==> config.mk <==
export PLATFORM = ihp-sg13g2
export DESIGN_NAME = pipe_flush_ctrl
export DESIGN_NICKNAME = d
export VERILOG_FILES = /design/src/rtl/pipe_flush_ctrl.sv
export SDC_FILE = /design/constraint.sdc
export NUM_CORES = 1
export LEC_CHECK = 0
export BUFFER_PORTS_ARGS = -buffer_cell sg13g2_buf_2
export CELL_PAD_IN_SITES_DETAIL_PLACEMENT = 0
export CELL_PAD_IN_SITES_GLOBAL_PLACEMENT = 2
export CORE_MARGIN = 30
export CORE_UTILIZATION = 34
export CTS_CLUSTER_DIAMETER = 30
export DETAILED_ROUTE_END_ITERATION = 6
export PLACE_DENSITY = 0.88
export SETUP_SLACK_MARGIN = 0.05
export SYNTH_ARGS = -nofsm -noshare
export SYNTH_HDL_FRONTEND = slang
export SYNTH_SLANG_ARGS = --single-unit
==> constraint.sdc <==
create_clock -name clk -period 1.1 [get_ports clk]
set_input_delay 0.055 -clock clk [delete_from_list [all_inputs] [get_ports clk]]
set_output_delay 0.055 -clock clk [all_outputs]
set_load 0.05 [all_outputs]
==> src/rtl/pipe_flush_ctrl.sv <==
// ----------------------------------------------------------------------------
// pipe_flush_ctrl
//
// Pipeline control for the IF/ID and ID/EX buffers. Converts taken
// jump/branch resolutions and multi-cycle stall requests from the execute
// stage into a PC redirect strobe, a multi-cycle flush level and a hold level.
// A saturating counter tracks consecutive stall cycles and pulses a timeout
// when a stall runs too long.
//
// Parameters:
//   FLUSH_CYCLES  cycles pipeline_flush_o stays high per accepted jump (1..15)
//   STALL_MAX     consecutive stall count that fires stall_timeout_o (2..255)
//   ADDR_WIDTH    PC / jump target width
//
// Ports:
//   clk               core clock, rising edge
//   rst_n             asynchronous active-low reset
//   jump_flag_i       EX resolved a taken jump/branch this cycle
//   jump_addr_i       jump target, valid with jump_flag_i
//   stall_req_i       EX multi-cycle unit requests a pipeline hold
//   pc_jump_flag_o    registered one-cycle PC redirect strobe
//   pc_jump_addr_o    registered redirect target (holds between jumps)
//   pipeline_flush_o  registered flush level for the IF/ID and ID/EX buffers
//   hold_o            combinational hold for PC and IF/ID
//   stall_cnt_o       registered consecutive-stall count, saturating at 255
//   stall_timeout_o   registered one-cycle pulse when the count hits STALL_MAX
// ----------------------------------------------------------------------------
module pipe_flush_ctrl #(
  parameter int unsigned FLUSH_CYCLES = 2,
  parameter int unsigned STALL_MAX    = 64,
  parameter int unsigned ADDR_WIDTH   = 32
) (
  input  logic                  clk,
  input  logic                  rst_n,
  input  logic                  jump_flag_i,
  input  logic [ADDR_WIDTH-1:0] jump_addr_i,
  input  logic                  stall_req_i,
  output logic                  pc_jump_flag_o,
  output logic [ADDR_WIDTH-1:0] pc_jump_addr_o,
  output logic                  pipeline_flush_o,
  output logic                  hold_o,
  output logic [7:0]            stall_cnt_o,
  output logic                  stall_timeout_o
);

  typedef enum logic [1:0] {
    IDLE  = 2'd0,
    FLUSH = 2'd1,
    STALL = 2'd2
  } state_t;

  localparam logic [3:0]            FLUSH_LOAD    = 4'(FLUSH_CYCLES - 1);
  localparam logic [7:0]            STALL_LIMIT   = 8'(STALL_MAX);
  localparam logic [ADDR_WIDTH-1:0] RST_INST_ADDR = '0;

  // Stall count saturates at all-ones so a very long stall never wraps back
  // through STALL_MAX and re-fires the timeout.
  function automatic logic [7:0] sat_inc(input logic [7:0] v);
    return (v == 8'hFF) ? v : v + 8'd1;
  endfunction

  state_t     state;
  logic [3:0] flush_cnt;
  logic [7:0] stall_cnt_next;

  assign stall_cnt_next = sat_inc(stall_cnt_o);

  // Requests seen during FLUSH come from instructions being squashed, so they
  // must not hold the front end. A simultaneous jump also squashes the
  // requester, so the jump wins and the hold is dropped.
  assign hold_o = stall_req_i && (state != FLUSH) && !jump_flag_i;

  always_ff @(posedge clk or negedge rst_n) begin
    if (!rst_n) begin
      state            <= IDLE;
      flush_cnt        <= 4'd0;
      pc_jump_flag_o   <= 1'b0;
      pc_jump_addr_o   <= RST_INST_ADDR;
      pipeline_flush_o <= 1'b0;
      stall_cnt_o      <= 8'd0;
      stall_timeout_o  <= 1'b0;
    end else begin
      // Strobes default low; only set in the cycle they fire.
      pc_jump_flag_o  <= 1'b0;
      stall_timeout_o <= 1'b0;
      case (state)
        IDLE, STALL: begin
          if (jump_flag_i) begin
            state            <= FLUSH;
            pc_jump_flag_o   <= 1'b1;
            pc_jump_addr_o   <= jump_addr_i;
            pipeline_flush_o <= 1'b1;
            flush_cnt        <= FLUSH_LOAD;
            stall_cnt_o      <= 8'd0;
          end else if (stall_req_i) begin
            // In IDLE the count is zero, so entry lands on 1.
            state           <= STALL;
            stall_cnt_o     <= stall_cnt_next;
            stall_timeout_o <= (stall_cnt_next == STALL_LIMIT) &&
                               (stall_cnt_o != STALL_LIMIT);
          end else begin
            state       <= IDLE;
            stall_cnt_o <= 8'd0;
          end
        end
        FLUSH: begin
          // Flush was raised on entry, so FLUSH_CYCLES-1 more cycles remain.
          if (flush_cnt == 4'd0) begin
            state            <= IDLE;
            pipeline_flush_o <= 1'b0;
          end else begin
            flush_cnt <= flush_cnt - 4'd1;
          end
        end
        default: begin
          state            <= IDLE;
          pipeline_flush_o <= 1'b0;
          stall_cnt_o      <= 8'd0;
        end
      endcase
    end
  end

endmodule

# Yosys cells after proc, flatten, opt, wreduce, memory -nomap -nowiden
# Cells that the tools add are included.
# op_classes
n_addsub,2
n_eq_ne,9
muxes,19
n_reduce_logical,11
# op_table
op,count
$mux W8,3
$pmux W8 S2,1
$add A8 B1 Y8 const B,1
$eq A8 B7 Y1 const B,1
$eq A8 B8 Y1 const B,1
$mux W4,2
$ne A8 B7 Y1 const B,1
$pmux W4 S2,1
$mux W1,7
$mux W2,3
$ne A2 B2 Y1 const B,3
$logic_not A4 Y1,1
$pmux W2 S2,1
$reduce_and A2 Y1,2
$sub A4 B1 Y4 const B,1
$logic_and A1 B1 Y1,3
$reduce_and A3 Y1,1
$eq A2 B1 Y1 const B,1
$eq A2 B2 Y1 const B,1
$logic_not A2 Y1,1
$ne A2 B1 Y1 const B,1
$pmux W1 S2,1
$reduce_bool A2 Y1,1
$reduce_or A2 Y1,1
$logic_not A1 Y1,1
# totals
reg_bits,49
in_bits,36
output_inout_bits,44
elab_cells,48

# Depth between registers and ports, before layout
# Gate-level depths: netlist of run 1.
# depth
word_depth,7
mapped_depth,5

# Worst setup path after synthesis of run 1
# No wires, ideal clock.
# synth_timing
path_type,register to register
from,reg stall_cnt_o[3]
to,reg stall_cnt_o[7]
setup_time_ps,122
t_arrival_ps,965
t_required_ps,978
path_slack_ps,13
stages_incl_launch_ff,5
path_buffers,0
path_cell_list,dfrbpq_1 nand4_1 nor4_2 a21oi_1 nor2_2
# synth_via
elab_chain_cells,5
# synth_rtl
item,line_no,source
"start, declared",42,"output logic [7:0] stall_cnt_o,"
"start signal, assigned",98,stall_cnt_o <= stall_cnt_next;
$add A8 B1 Y8 / $eq A8 B8 Y1 (equally long branches),59,return (v == 8'hFF) ? v : v + 8'd1;
$mux W8 *,59,
$mux W8 *,95,end else if (stall_req_i) begin
$mux W8 *,88,if (jump_flag_i) begin
$pmux W8 S2 *,86,case (state)
# Mark *: on every way between the ends. The rest lies on a longest branch, timed or not.
# A chain may end at the register's enable or synchronous reset.

# Worst setup path after layout of run 1
# layout_timing
from,reg state[0]
to,reg pc_jump_addr_o[5]
# layout_via
elab_chain_cells,3
# layout_rtl
item,line_no,source
"start, declared",62,state_t state;
"start signal, assigned",75,state <= IDLE;
"start signal, assigned",89,state <= FLUSH;
"start signal, assigned",97,state <= STALL;
$eq A2 B2 Y1 / $logic_not A2 Y1 (equally long branches),86,
$reduce_or A2 Y1 *,86,
$reduce_and A2 Y1 (no line) *,n/a,
"end signal, assigned",91,pc_jump_addr_o <= jump_addr_i;
"end, declared",39,"output logic [ADDR_WIDTH-1:0] pc_jump_addr_o,"
# Marked as above.

==> results of run 1 <==
## synthesized netlist by cell type (all sizes together)
library cell,n,area (µm²)
dfrbpq,49,2400
and4,1,14.5
nand2,4,29.0
buf,5,74.4
inv,8,45.4
and3,1,12.7
nor4,6,76.2
nand3,1,9.07
and2,1,9.07
nor2,10,79.8
nor3,2,18.1
a21oi,8,72.6
o21ai,12,109
or4,1,14.5
nand2b,7,63.5
a22oi,3,32.5
mux2,32,581
nand4,3,32.7
nor2b,1,9.07
## through the flow
step | setup WS, ps | total power [mW] | util | std cells | area (µm²)
finish | 128 | 6.78 | 0.460 | 278 | 4870
detailed placement | 115 | 6.08 | 0.425 | 250 | 4490
global route | 53.5 | 7.08 | 0.460 | 278 | 4870
floorplan | 131 | 5.30 | - | 155 | 3690
CTS | 99.3 | 6.81 | 0.441 | 266 | 4660
global placement | 158 | 6.07 | 0.425 | 250 | 4490
## power breakdown
part | total [mW] | switching, mW | internal, mW
Clock | 0.716 | 0.395 | 0.321
Combinational | 2.49 | 1.62 | 0.871
Sequential | 3.57 | 0.237 | 3.34
Total | 6.78 | 2.25 | 4.53
## per-layer routing
metal | wire (µm) | up-vias
Metal5 | 0 | -
Metal4 | 0 | 0
Metal3 | 4030 | 2
Metal2 | 4430 | 712
Metal1 | - | 831
## flip-flops by register name (all words and copies together) (netlist names)
signal,flops
pc_jump_addr_o,32
stall_cnt_o,8
state,2
pipeline_flush_o,1
stall_timeout_o,1
pc_jump_flag_o,1
flush_cnt,4
## cell families after synthesis
| logic type | Yosys count |
|---|---|
| flip-flops | 49 |
| AND/OR/NAND/NOR | 38 |
| multiplexers | 32 |
| AO/OA/AOI/OAI | 23 |
| buffers and inverters | 13 |
## critical path, cell delays in order (launching register included)
cell and delay (ps):
dfrbpq_1 220, nand2b_1 180, inv_2 100, buf_2 170, mux2_1 180
## repair_timing
item                                   CTS  global route
endpoints found under the hold margin    0            12
pin swaps                                0             0
hold buffers                             0            12
gates resized for setup                  1             3
setup endpoints to repair                1            17
## worst min path at each step
stage,start,to,depth (start not counted)
floorplan,rst_n,flush_cnt[0]$_DFFE_PN0P_,0
global placement,jump_addr_i[22],pc_jump_addr_o[22]$_DFFE_PN0P_,2
detailed placement,jump_addr_i[9],pc_jump_addr_o[9]$_DFFE_PN0P_,2
CTS,jump_addr_i[9],pc_jump_addr_o[9]$_DFFE_PN0P_,2
global route,jump_addr_i[1],pc_jump_addr_o[1]$_DFFE_PN0P_,2
finish,jump_addr_i[16],pc_jump_addr_o[16]$_DFFE_PN0P_,2
## layout make-up
cell class / count / area (µm²) / share of cell area
clock buffers: 9 / 131 / 0.0268
clock inverters: 7 / 38.1 / 0.00783
multi-input cells: 93 / 1170 / 0.240
repair buffers: 112 / 1080 / 0.221
inverters: 8 / 45.4 / 0.00932
flip-flops and latches: 49 / 2410 / 0.495
## cell usage in the layout, fill, tap and decap left out
cell type      instances
and4_1                 1
nand4_1                3
nand3_1                1
nor2_1                 7
mux2_1                32
nand2b_1               7
nor4_2                 1
and3_1                 1
and2_1                 1
o21ai_1               12
dfrbpq_1              45
nor3_1                 2
dfrbpq_2               4
a22oi_1                3
nand2_1                4
nor4_1                 5
buf_4                  9
or4_1                  1
dlygate4sd3_1         12
inv_2                  1
a21oi_1                8
buf_2                 86
nor2b_1                1
buf_1                 14
nor2_2                 3
inv_1                 14
==> results.txt, run 1 <==
----------------------------------------------------
[Cells and area]
  Number of diodes added for antenna fixing ... 0
  Share of final-layout standard cells stronger than drive strength 1 ... 0.374
  Layout fillers ... 640
  Area growth from synthesis to layout ... 32.1%
  Total number of nets in the final design ... 309

[Clocking]
  Number of buffers created by CTS ... 9
  CTS clock-pin slew for the worst setup and hold paths ... 50 ps
  Clock Tree Root ... buf_4
  Clock insertion delay at the later pin of the skew report ... approximately 230 ps
  Sinks on Clock Net ... between 40 and 50
  Setup repair bufs after CTS ... 0
  Number of buffers on the longest clock path ... 2
  H-tree levels ... 3
  Clock tree from TritonCTS ... built

[Floorplan]
  Num rows ... 27
  Initial Util ... 0.348
  Total die area ... between 20000 and 30000 µm²
  Placeable core region ... 10600 µm²
  Die Wd ... about 160 µm
  Inserted tap cell count ... 0
  Chip height ... 164 µm
  Top-Level Pins ... 80

[Setup path]
  R2r setup slk ... 130 ps
  Kind of capture point of the worst setup path ... register
  RR Endpoint ... pc_jump_addr_o[5]$_DFFE_PN0P_
  Setup CP Type ... reg -> reg
  Critical path data arrival time ... ~1100 ps
  Start point of the critical path ... state[0]$_DFFE_PN0P_
  Required arrival time at the worst endpoint ... 1210 ps
  Reg-to-Reg Start ... state[0]$_DFFE_PN0P_
  CP startpoint kind ... register
  Maximum net fanout on the critical path ... 8
  Depth of the worst register-to-register path ... 4
  Critical Path Sink ... pc_jump_addr_o[5]$_DFFE_PN0P_

[Timing]
  Setup Viol. Count Final ... 0
  Period Utilization, post-route ... 0.883
  Unrepaired setup endpoints after global routing ... false
  Final setup TNS ... 0 ps
  Final Max Tran Viols ... 0
  Worst-Margin Slew ... 326 ps
  Final hold violations ... 0
  Rel. slew slack ... 0.870
  Clock skew after layout ... 3.60 ps
  Worst hold slack ... 13.7 ps
  Fmax achieved ... a little over 1 GHz
  Final critical-path required period ... 972 ps
  Pins over their fanout limit ... 0

[Yosys]
  Warnings from Yosys ... 1
  Synthesized-area fraction occupied by xor and xnor cells ... 0
  Area share of and/or/nand/nor cells after synthesis ... 0.100
  Combined area of all synthesized cells ... roughly 3700 µm²
  Number of nets in the synthesized netlist ... 191
  Compound-gate portion of the synthesized area ... 0.0581
  Number of synthesized register bits ... roughly 50
  Sequential fraction of the synthesis area ... 0.652
  Netlist cell types ... 24
  Dominant combinational cell family by area after synthesis ... multiplexers
  Post-Synthesis Mean Instance Area ... approximately 24 µm²
  Cell count after synthesis ... 155
  Fraction of synthesized area in multiplexers ... 0.158

[Min path]
  Worst hold path type ... in -> reg

[Run]
  Max Cap Violations ... 0

[GRT]
  Metal4 Use GR ... 0
  Most congested layer reported by global routing ... Metal2
  Overall fraction of global-route tracks in use ... 0.0408
  Initial antenna violation count ... 0
  Vias in the first global route ... 1621
  Global-route Metal3 utilization ... 0.0702
  GR Layer Usage Metal2 ... 0.0958
  Largest net degree at the start of global routing ... 9
  Global-route wire length before repair ... roughly 12000 µm
  Grt ovf ... 0

[Detailed routing]
  Initial DRT Pass Iterations ... 3
  Number of routed nets with antenna violations ... 0
  Starting DRC count in detailed routing ... 84
  DRC violations left ... 0
  Aggregate routed wire length ... 8460 µm
  Average wire length per cell after detail routing ... 30.4 µm
  Number of vias per cell ... approximately 5.6
  Overall via count from detail_route ... 1545

[Power]
  Pwr Density ... 1390 nW/µm²
  Worst supply voltage drop on vdd ... 7280 µV
  Lkg Pwr ... 385 nW

[Placement]
  Input/output buffers ... 79
  Half-perimeter wire length of the detailed placement result ... around 6600 µm
  Routability-driven placement congestion ratio ... 0.527

[Status]
  Result of the run ... complete, no violations

----------------------------------------------------
(Power assumes the default switching activity.)
==> run 2: changes to the inputs <==
--- a/config.mk
+++ b/config.mk
@@ -5,14 +5,15 @@
 export SDC_FILE = /design/constraint.sdc
 export NUM_CORES = 1
 export LEC_CHECK = 0
+export ABC_AREA = 1
 export BUFFER_PORTS_ARGS = -buffer_cell sg13g2_buf_2
 export CELL_PAD_IN_SITES_DETAIL_PLACEMENT = 0
 export CELL_PAD_IN_SITES_GLOBAL_PLACEMENT = 2
 export CORE_MARGIN = 30
-export CORE_UTILIZATION = 34
+export CORE_UTILIZATION = 33
 export CTS_CLUSTER_DIAMETER = 30
 export DETAILED_ROUTE_END_ITERATION = 6
-export PLACE_DENSITY = 0.88
+export PLACE_DENSITY = 0.87
 export SETUP_SLACK_MARGIN = 0.05
 export SYNTH_ARGS = -nofsm -noshare
 export SYNTH_HDL_FRONTEND = slang
==> run 2 against run 1 <==
Compared with the run above: hold slack got worse by 4.3 ps; combinational power increased by 4%; setup slack improved by 19 ps.
==> results.txt, run 2 <==
----------------------------------------------------
[Floorplan]
  Initial Util ... 0.341 (was 0.348)
  Chip height ... 165 µm (was 164 µm)
  Num rows ... 27 (unchanged)
  Inserted tap cell count ... 0 (unchanged)
  Die Wd ... 165 µm (was 164 µm)
  Total die area ... 27200 µm² (was 26900 µm²)
  Top-Level Pins ... 80 (unchanged)
  Placeable core region ... 10600 µm² (about the same)

[Timing]
  Final hold violations ... 0 (unchanged)
  Rel. slew slack ... 0.915 (was 0.870)
  Setup Viol. Count Final ... 0 (unchanged)
  Pins over their fanout limit ... 0 (unchanged)
  Final Max Tran Viols ... 0 (unchanged)
  Fmax achieved ... 1.05 GHz (was 1.03 GHz)
  Clock skew after layout ... 4.22 ps (was 3.60 ps)
  Final critical-path required period ... 953 ps (was 972 ps)
  Worst-Margin Slew ... 212 ps (was 326 ps)
  Unrepaired setup endpoints after global routing ... false (unchanged)
  Period Utilization, post-route ... 0.866 (was 0.883)
  Final setup slack of the worst path ... 147 ps (was 128 ps)

[Cells and area]
  Area taken by multi-input logic gates ... 1140 µm² (was 1170 µm²)
  Registers with the most flip-flops ... pc_jump_addr_o (32), stall_cnt_o (8), flush_cnt (4) (unchanged)
  Layout fillers ... 620 (was 640)
  Most frequent cells in the layout ... buf_2, dfrbpq_1, nand2_1, mux2_1 (was buf_2, dfrbpq_1, mux2_1, inv_1, buf_1)
  Post-route cell area ... 4980 µm² (was 4870 µm²)
  Area growth from synthesis to layout ... 37.5% (was 32.1%)
  Flip-flop count of the largest register after layout ... 32 (unchanged)
  Share of final-layout standard cells stronger than drive strength 1 ... 0.360 (was 0.374)
  Area of all sequential standard cells ... 2410 µm² (unchanged)
  Most common library cell in the layout ignoring fill and taps ... buf_2 (unchanged)
  Total number of nets in the final design ... 323 (was 309)
  Final standard cell utilization of the core ... 0.469 (was 0.460)
  Number of diodes added for antenna fixing ... 0 (unchanged)
  Most flop-heavy register ... pc_jump_addr_o (unchanged)

[GRT]
  Overall fraction of global-route tracks in use ... 0.0396 (was 0.0408)
  Vias in the first global route ... 1620 (was 1621)
  Global-route wire length before repair ... 11300 µm (was 11600 µm)
  Largest net degree at the start of global routing ... 9 (unchanged)
  Initial antenna violation count ... 0 (unchanged)
  Grt ovf ... 0 (unchanged)

[Power]
  Total power ... 6.92 mW (was 6.78 mW)
  Share of total power consumed by net switching ... 0.330 (was 0.332)
  Switching power total ... 2.28 mW (was 2.25 mW)
  Proportion of power drawn by the clock network ... 0.104 (was 0.106)
  Int Power ... 4.64 mW (was 4.53 mW)
  Pwr Density ... 1390 nW/µm² (about the same)
  Lkg Pwr ... 386 nW (was 385 nW)
  Part of the power in registers ... 0.524 (was 0.527)
  Worst supply voltage drop on vdd ... 9180 µV (was 7280 µV)
  Fraction of power consumed by combinational cells ... 0.372 (was 0.367)

[Yosys]
  Combined area of all synthesized cells ... 3620 µm² (was 3680 µm²)
  Netlist cell types ... 17 (was 24)
  Proportion of netlist area held by the largest area contributor ... 0.663 (was 0.652)
  Sequential fraction of the synthesis area ... 0.663 (was 0.652)
  Top cells by area in the synthesized netlist ... dfrbpq_1, mux2_1, nand2_1, inv_1, nand2b_1 (was dfrbpq_1, mux2_1, o21ai_1, a21oi_1, nand2b_1)
  Number of nets in the synthesized netlist ... 196 (was 191)
  Number of synthesized register bits ... 49 (unchanged)
  Dominant synthesized flop cell ... dfrbpq_1 (unchanged)
  Cell type with the largest total area after synthesis ... dfrbpq_1 (unchanged)
  Commonest cells post-synth ... dfrbpq_1, nand2_1, mux2_1, inv_1 (was dfrbpq_1, mux2_1, o21ai_1, a21oi_1, nor2_1)
  Post-Synthesis Mean Instance Area ... 22.6 µm² (was 23.8 µm²)
  Most instantiated library cell after synthesis ... dfrbpq_1 (unchanged)
  Warnings from Yosys ... 1 (unchanged)
  Cell count after synthesis ... 160 (was 155)

[Run]
  Max Cap Violations ... 0 (unchanged)

[Placement]
  Input/output buffers ... 79 (unchanged)
  Half-perimeter wire length of the detailed placement result ... 6480 µm (was 6620 µm)
  Routability-driven placement congestion ratio ... 0.535 (was 0.527)
  Standard cell area after detailed placement ... 4490 µm² (about the same)
  Worst setup slack after placement ... 125 ps (was 115 ps)

[Detailed routing]
  DRC violations left ... 0 (unchanged)
  Average wire length per cell after detail routing ... 28.6 µm (was 30.4 µm)
  Initial DRT Pass Iterations ... 4 (was 3)
  Starting DRC count in detailed routing ... 66 (was 84)
  Overall via count from detail_route ... 1510 (was 1545)
  Number of routed nets with antenna violations ... 0 (unchanged)
  Number of vias per cell ... 5.17 (was 5.56)
  Aggregate routed wire length ... 8360 µm (was 8460 µm)

[Clocking]
  Number of buffers on the longest clock path ... 2 (unchanged)
  Number of buffers created by CTS ... 9 (unchanged)
  Clock Tree Root ... buf_4 (unchanged)
  H-tree levels ... 3 (unchanged)
  Sinks on Clock Net ... 49 (unchanged)
  Clock insertion delay at the later pin of the skew report ... 240 ps (was 230 ps)
  Clock tree from TritonCTS ... built (unchanged)
  CTS clock-pin slew for the worst setup and hold paths ... 50 ps (about the same)

[Setup path]
  CP startpoint kind ... register (unchanged)
  Peak per-stage delay on the critical path ... 210 ps (was 220 ps)
  Setup CP Type ... reg -> reg (unchanged)
  Crit-path slowest cell ... dfrbpq_2 (was dfrbpq_1)
  Maximum net fanout on the critical path ... 8 (unchanged)
  Kind of capture point of the worst setup path ... register (unchanged)
  Top cell family by delay on the critical path ... buffers and inverters (unchanged)
  Critical path data arrival time ... 1070 ps (was 1080 ps)
  Required arrival time at the worst endpoint ... 1220 ps (was 1210 ps)
  Crit path cell chain ... nor2_1 -> buf_2 -> buf_1 -> mux2_1 (was nand2b_1 -> inv_2 -> buf_2 -> mux2_1)
  Number of buffer and inverter stages on the critical path ... 2 (unchanged)

[Min path]
  Worst hold path type ... in -> reg (unchanged)

[Status]
  Result of the run ... complete, no violations (unchanged)

----------------------------------------------------
## run 2: repair_timing
action,in CTS,in global routing
hold buffers,3,15
pin swaps,0,2
gates resized for setup,1,5
gates cloned,0,0
hold endpoints to repair,3,15
setup buffers,0,1
setup endpoints to repair,1,7
## run 2: kinds of logic after synthesis
logic type / count (synthesis) / synth area share
XOR/XNOR: 3 / 0.0120
multiplexers: 32 / 0.160
AND/OR/NAND/NOR: 49 / 0.109
flip-flops: 49 / 0.663
buffers and inverters: 16 / 0.0265
AO/OA/AOI/OAI: 11 / 0.0295
## run 2: metal layers
layer	GRT usage	wire length (µm)
Metal2	0.0941	4430
Metal3	0.0672	3850
Metal4	0	74
Metal5	0	0
## run 2: through the flow
| stage | std cells | hold slack, ps | setup TNS [ps] |
|---|---|---|---|
| after floorplan | 160 | 143 | -141 |
| after global placement | 257 | 245 | 0 |
| after detailed placement | 257 | 246 | 0 |
| after CTS | 276 | 0.533 | 0 |
| after global routing | 292 | 0.503 | 0 |
| final | 292 | 9.41 | 0 |
## run 2: final timing paths
kind	start	end	slack [ps]	cells past startpoint
max in group asynchronous	rst_n	pc_jump_addr_o[22]$_DFFE_PN0P_	650	3
min in group asynchronous	rst_n	stall_cnt_o[2]$_DFFE_PN0N_	80	1
hold reg to reg	flush_cnt[3]$_DFFE_PN0P_	flush_cnt[3]$_DFFE_PN0P_	280	2
setup reg to reg	state[0]$_DFFE_PN0P_	pc_jump_addr_o[8]$_DFFE_PN0P_	150	4
setup / recovery	state[0]$_DFFE_PN0P_	pc_jump_addr_o[8]$_DFFE_PN0P_	150	4
hold / removal	jump_addr_i[17]	pc_jump_addr_o[17]$_DFFE_PN0P_	9	2
## run 2: layout make-up
| class | instances | area share |
|---|---|---|
| Clock buffer | 9 | 0.0262 |
| Timing Repair Buffer | 121 | 0.242 |
| Clock inverter | 7 | 0.00765 |
| Sequential cell | 49 | 0.483 |
| Inverter | 11 | 0.0120 |
| Multi-Input combinational cell | 95 | 0.229 |
## run 2: power groups by stage
stage	Combinational, mW	Clock (mW)	Sequential (mW)
after floorplan	0.699	0	4.66
after global placement	2.58	0	3.64
after detailed placement	2.57	0	3.65
after CTS	2.59	0.741	3.62
after global routing	2.75	0.800	3.68
final	2.58	0.719	3.63
==> run 3: changes to the inputs <==
--- a/config.mk
+++ b/config.mk
@@ -10,10 +10,10 @@
 export CELL_PAD_IN_SITES_DETAIL_PLACEMENT = 0
 export CELL_PAD_IN_SITES_GLOBAL_PLACEMENT = 2
 export CORE_MARGIN = 30
-export CORE_UTILIZATION = 33
+export CORE_UTILIZATION = 25
 export CTS_CLUSTER_DIAMETER = 30
 export DETAILED_ROUTE_END_ITERATION = 6
-export PLACE_DENSITY = 0.87
+export PLACE_DENSITY = 0.7
 export SETUP_SLACK_MARGIN = 0.05
 export SYNTH_ARGS = -nofsm -noshare
 export SYNTH_HDL_FRONTEND = slang
==> run 3 against run 2 <==
Compared with the run above: final area is 4.4% higher; setup slack got worse by 12 ps; non-clock buffer count grew 13; via count rose by 4.4%; register-to-register slack about the same; die area rose by 20%; hold slack better by 14 ps; highest routed layer is now Metal3; core utilization fell by 9.9 points; largest power group unchanged; clock power down 0.6%; sequential share of layout area fell by 2.0 points; critical path type unchanged; total power up 2.3%; clock-buffer cell count did not move.
==> results.txt, run 3 (synthesis gave the netlist of run 2 again) <==
----------------------------------------------------
[Setup path]
  Critical path data arrival time ... 1080 ps (was 1070 ps)
  Depth of the worst register-to-register path ... 4 (unchanged)
  Maximum net fanout on the critical path ... 8 (unchanged)
  CP startpoint kind ... register (unchanged)
  Reg-to-Reg Start ... state[0]$_DFFE_PN0P_ (unchanged)
  Kind of capture point of the worst setup path ... register (unchanged)
  Setup CP Type ... reg -> reg (unchanged)
  R2r setup slk ... 140 ps (was 150 ps)
  RR Endpoint ... pc_jump_addr_o[22]$_DFFE_PN0P_ (was pc_jump_addr_o[8]$_DFFE_PN0P_)
  Required arrival time at the worst endpoint ... 1210 ps (was 1220 ps)
  Start point of the critical path ... state[0]$_DFFE_PN0P_ (unchanged)

[Placement]
  Cell total after placement ... 255 (was 257)
  Input/output buffers ... 79 (unchanged)
  Standard cell area after detailed placement ... 4540 µm² (was 4490 µm²)
  Routability-driven placement congestion ratio ... 0.553 (was 0.535)
  Half-perimeter wire length of the detailed placement result ... 6790 µm (was 6480 µm)

[Clocking]
  Clock tree from TritonCTS ... built (unchanged)
  CTS clock-pin slew for the worst setup and hold paths ... 50 ps (about the same)
  Number of buffers created by CTS ... 9 (unchanged)
  Clock Tree Root ... buf_4 (unchanged)
  H-tree levels ... 3 (unchanged)
  Number of buffers on the longest clock path ... 2 (unchanged)
  Sinks on Clock Net ... 49 (unchanged)
  Clock insertion delay at the later pin of the skew report ... 230 ps (was 240 ps)

[Timing]
  Fmax achieved ... 1.04 GHz (was 1.05 GHz)
  Setup Viol. Count Final ... 0 (unchanged)
  Final setup TNS ... 0 ps (unchanged)
  Worst-Margin Slew ... 237 ps (was 212 ps)
  Final critical-path required period ... 965 ps (was 953 ps)
  Pins over their fanout limit ... 0 (unchanged)
  Period Utilization, post-route ... 0.877 (was 0.866)
  Final Max Tran Viols ... 0 (unchanged)
  Final hold violations ... 0 (unchanged)
  Rel. slew slack ... 0.905 (was 0.915)
  Clock skew after layout ... 3.40 ps (was 4.22 ps)
  Unrepaired setup endpoints after global routing ... true (was false)
  Worst hold slack ... 23.0 ps (was 9.41 ps)

[Floorplan]
  Top-Level Pins ... 80 (unchanged)
  Num rows ... 31 (was 27)
  Placeable core region ... 14100 µm² (was 10600 µm²)
  Chip height ... 180 µm (was 165 µm)
  Initial Util ... 0.258 (was 0.341)
  Total die area ... 32500 µm² (was 27200 µm²)
  Die Wd ... 180 µm (was 165 µm)
  Inserted tap cell count ... 0 (unchanged)

[Detailed routing]
  Metal3 Wirelength ... 4560 µm (was 3850 µm)
  Number of vias per cell ... 5.17 (about the same)
  Number of routed nets with antenna violations ... 0 (unchanged)
  Initial DRT Pass Iterations ... 4 (unchanged)
  Average wire length per cell after detail routing ... 28.3 µm (was 28.6 µm)
  Routed length on Metal4 ... 0 µm (was 74 µm)
  Aggregate routed wire length ... 8630 µm (was 8360 µm)
  DRC violations left ... 0 (unchanged)
  Overall via count from detail_route ... 1576 (was 1510)
  Starting DRC count in detailed routing ... 24 (was 66)
  Top layer reached by signal wires ... Metal3 (was Metal4)
  Wire length the detailed router placed on Metal2 ... 4070 µm (was 4430 µm)

[Min path]
  Hold Path Stages ... 2 (unchanged)
  Worst hold path type ... in -> reg (unchanged)
  Origin of the worst min-delay path ... jump_addr_i[9] (was jump_addr_i[17])
  Hold-critical path endpoint ... pc_jump_addr_o[9]$_DFFE_PN0P_ (was pc_jump_addr_o[17]$_DFFE_PN0P_)

[Power]
  Pwr Density ... 1360 nW/µm² (was 1390 nW/µm²)
  Lkg Pwr ... 584 nW (was 386 nW)
  Total power ... 7.08 mW (was 6.92 mW)
  Worst supply voltage drop on vdd ... 11000 µV (was 9180 µV)

[Cells and area]
  Post-route cell area ... 5200 µm² (was 4980 µm²)
  Number of diodes added for antenna fixing ... 0 (unchanged)
  Most flop-heavy register ... pc_jump_addr_o (unchanged)
  Total number of nets in the final design ... 336 (was 323)
  Area growth from synthesis to layout ... 43.5% (was 37.5%)
  Flip-flop count of the largest register after layout ... 32 (unchanged)
  Most common library cell in the layout ignoring fill and taps ... buf_2 (unchanged)
  Registers with the most flip-flops ... pc_jump_addr_o (32), stall_cnt_o (8), flush_cnt (4) (unchanged)
  Layout fillers ... 902 (was 620)
  Area of all sequential standard cells ... 2410 µm² (unchanged)
  Area taken by multi-input logic gates ... 1140 µm² (about the same)
  Share of final-layout standard cells stronger than drive strength 1 ... 0.361 (was 0.360)
  Final instance count without filler cells ... 305 (was 292)
  Most frequent cells in the layout ... buf_2, dfrbpq_1, mux2_1, nand2_1, dlygate4sd3_1 (was buf_2, dfrbpq_1, nand2_1, mux2_1)

[GRT]
  Vias in the first global route ... 1755 (was 1620)
  Largest net degree at the start of global routing ... 9 (unchanged)
  Overall fraction of global-route tracks in use ... 0.0353 (was 0.0396)
  Global-route wire length before repair ... 12500 µm (was 11300 µm)
  Grt ovf ... 0 (unchanged)
  Initial antenna violation count ... 0 (unchanged)

[Run]
  Max Cap Violations ... 0 (unchanged)

[Status]
  Result of the run ... complete, no violations (unchanged)

----------------------------------------------------
[run 3: cell type report]
type                       count  share of cell area
clock buffer                   9              0.0251
clock inverter                 7             0.00733
inverter                      11              0.0115
multi-input combinational     95               0.220
sequential                    49               0.463
timing repair buffer         134               0.273
[run 3: repair_timing]
action	in CTS	in global routing
pin swaps	0	3
gates resized for setup	2	8
endpoints found under the hold margin	14	9
setup buffers	0	11
hold buffers	14	9
endpoints found under the setup margin	1	13
[run 3: worst max path at each step]
stage	to	slack (ps)	cells past startpoint
detailed placement	flush_cnt[1]$_DFFE_PN0P_	110	7
floorplan	stall_cnt_o[5]$_DFFE_PN0N_	-20	6
global placement	pc_jump_addr_o[23]$_DFFE_PN0P_	100	4
finish	pc_jump_addr_o[22]$_DFFE_PN0P_	140	4
global route	flush_cnt[1]$_DFFE_PN0P_	30	7
CTS	hold_o	60	5
[run 3: worst max-delay path, cell delays in order, from the launching register on]
cell and delay, ps:
dfrbpq_2 210, nor2_1 210, buf_8 160, buf_2 100, mux2_1 170
[run 3: metal layers]
layer	global-route usage	vias to the layer above
Metal1	-	858
Metal2	0.0736	718
Metal3	0.0677	0
Metal4	0	0
Metal5	0	-
[run 3: report_power, final]
group          total, mW  switching, mW  internal [mW]
clock network      0.715          0.394          0.321
registers           3.61          0.218           3.39
logic               2.76           1.71           1.05
[run 3: stage by stage]
| stage | utilization | setup WS [ps] |
|---|---|---|
| after global placement | 0.323 | 104 |
| after detailed placement | 0.323 | 114 |
| after CTS | 0.351 | 60.3 |
| after floorplan | - | -24.0 |
| after global routing | 0.370 | 34.5 |
| final | 0.370 | 135 |
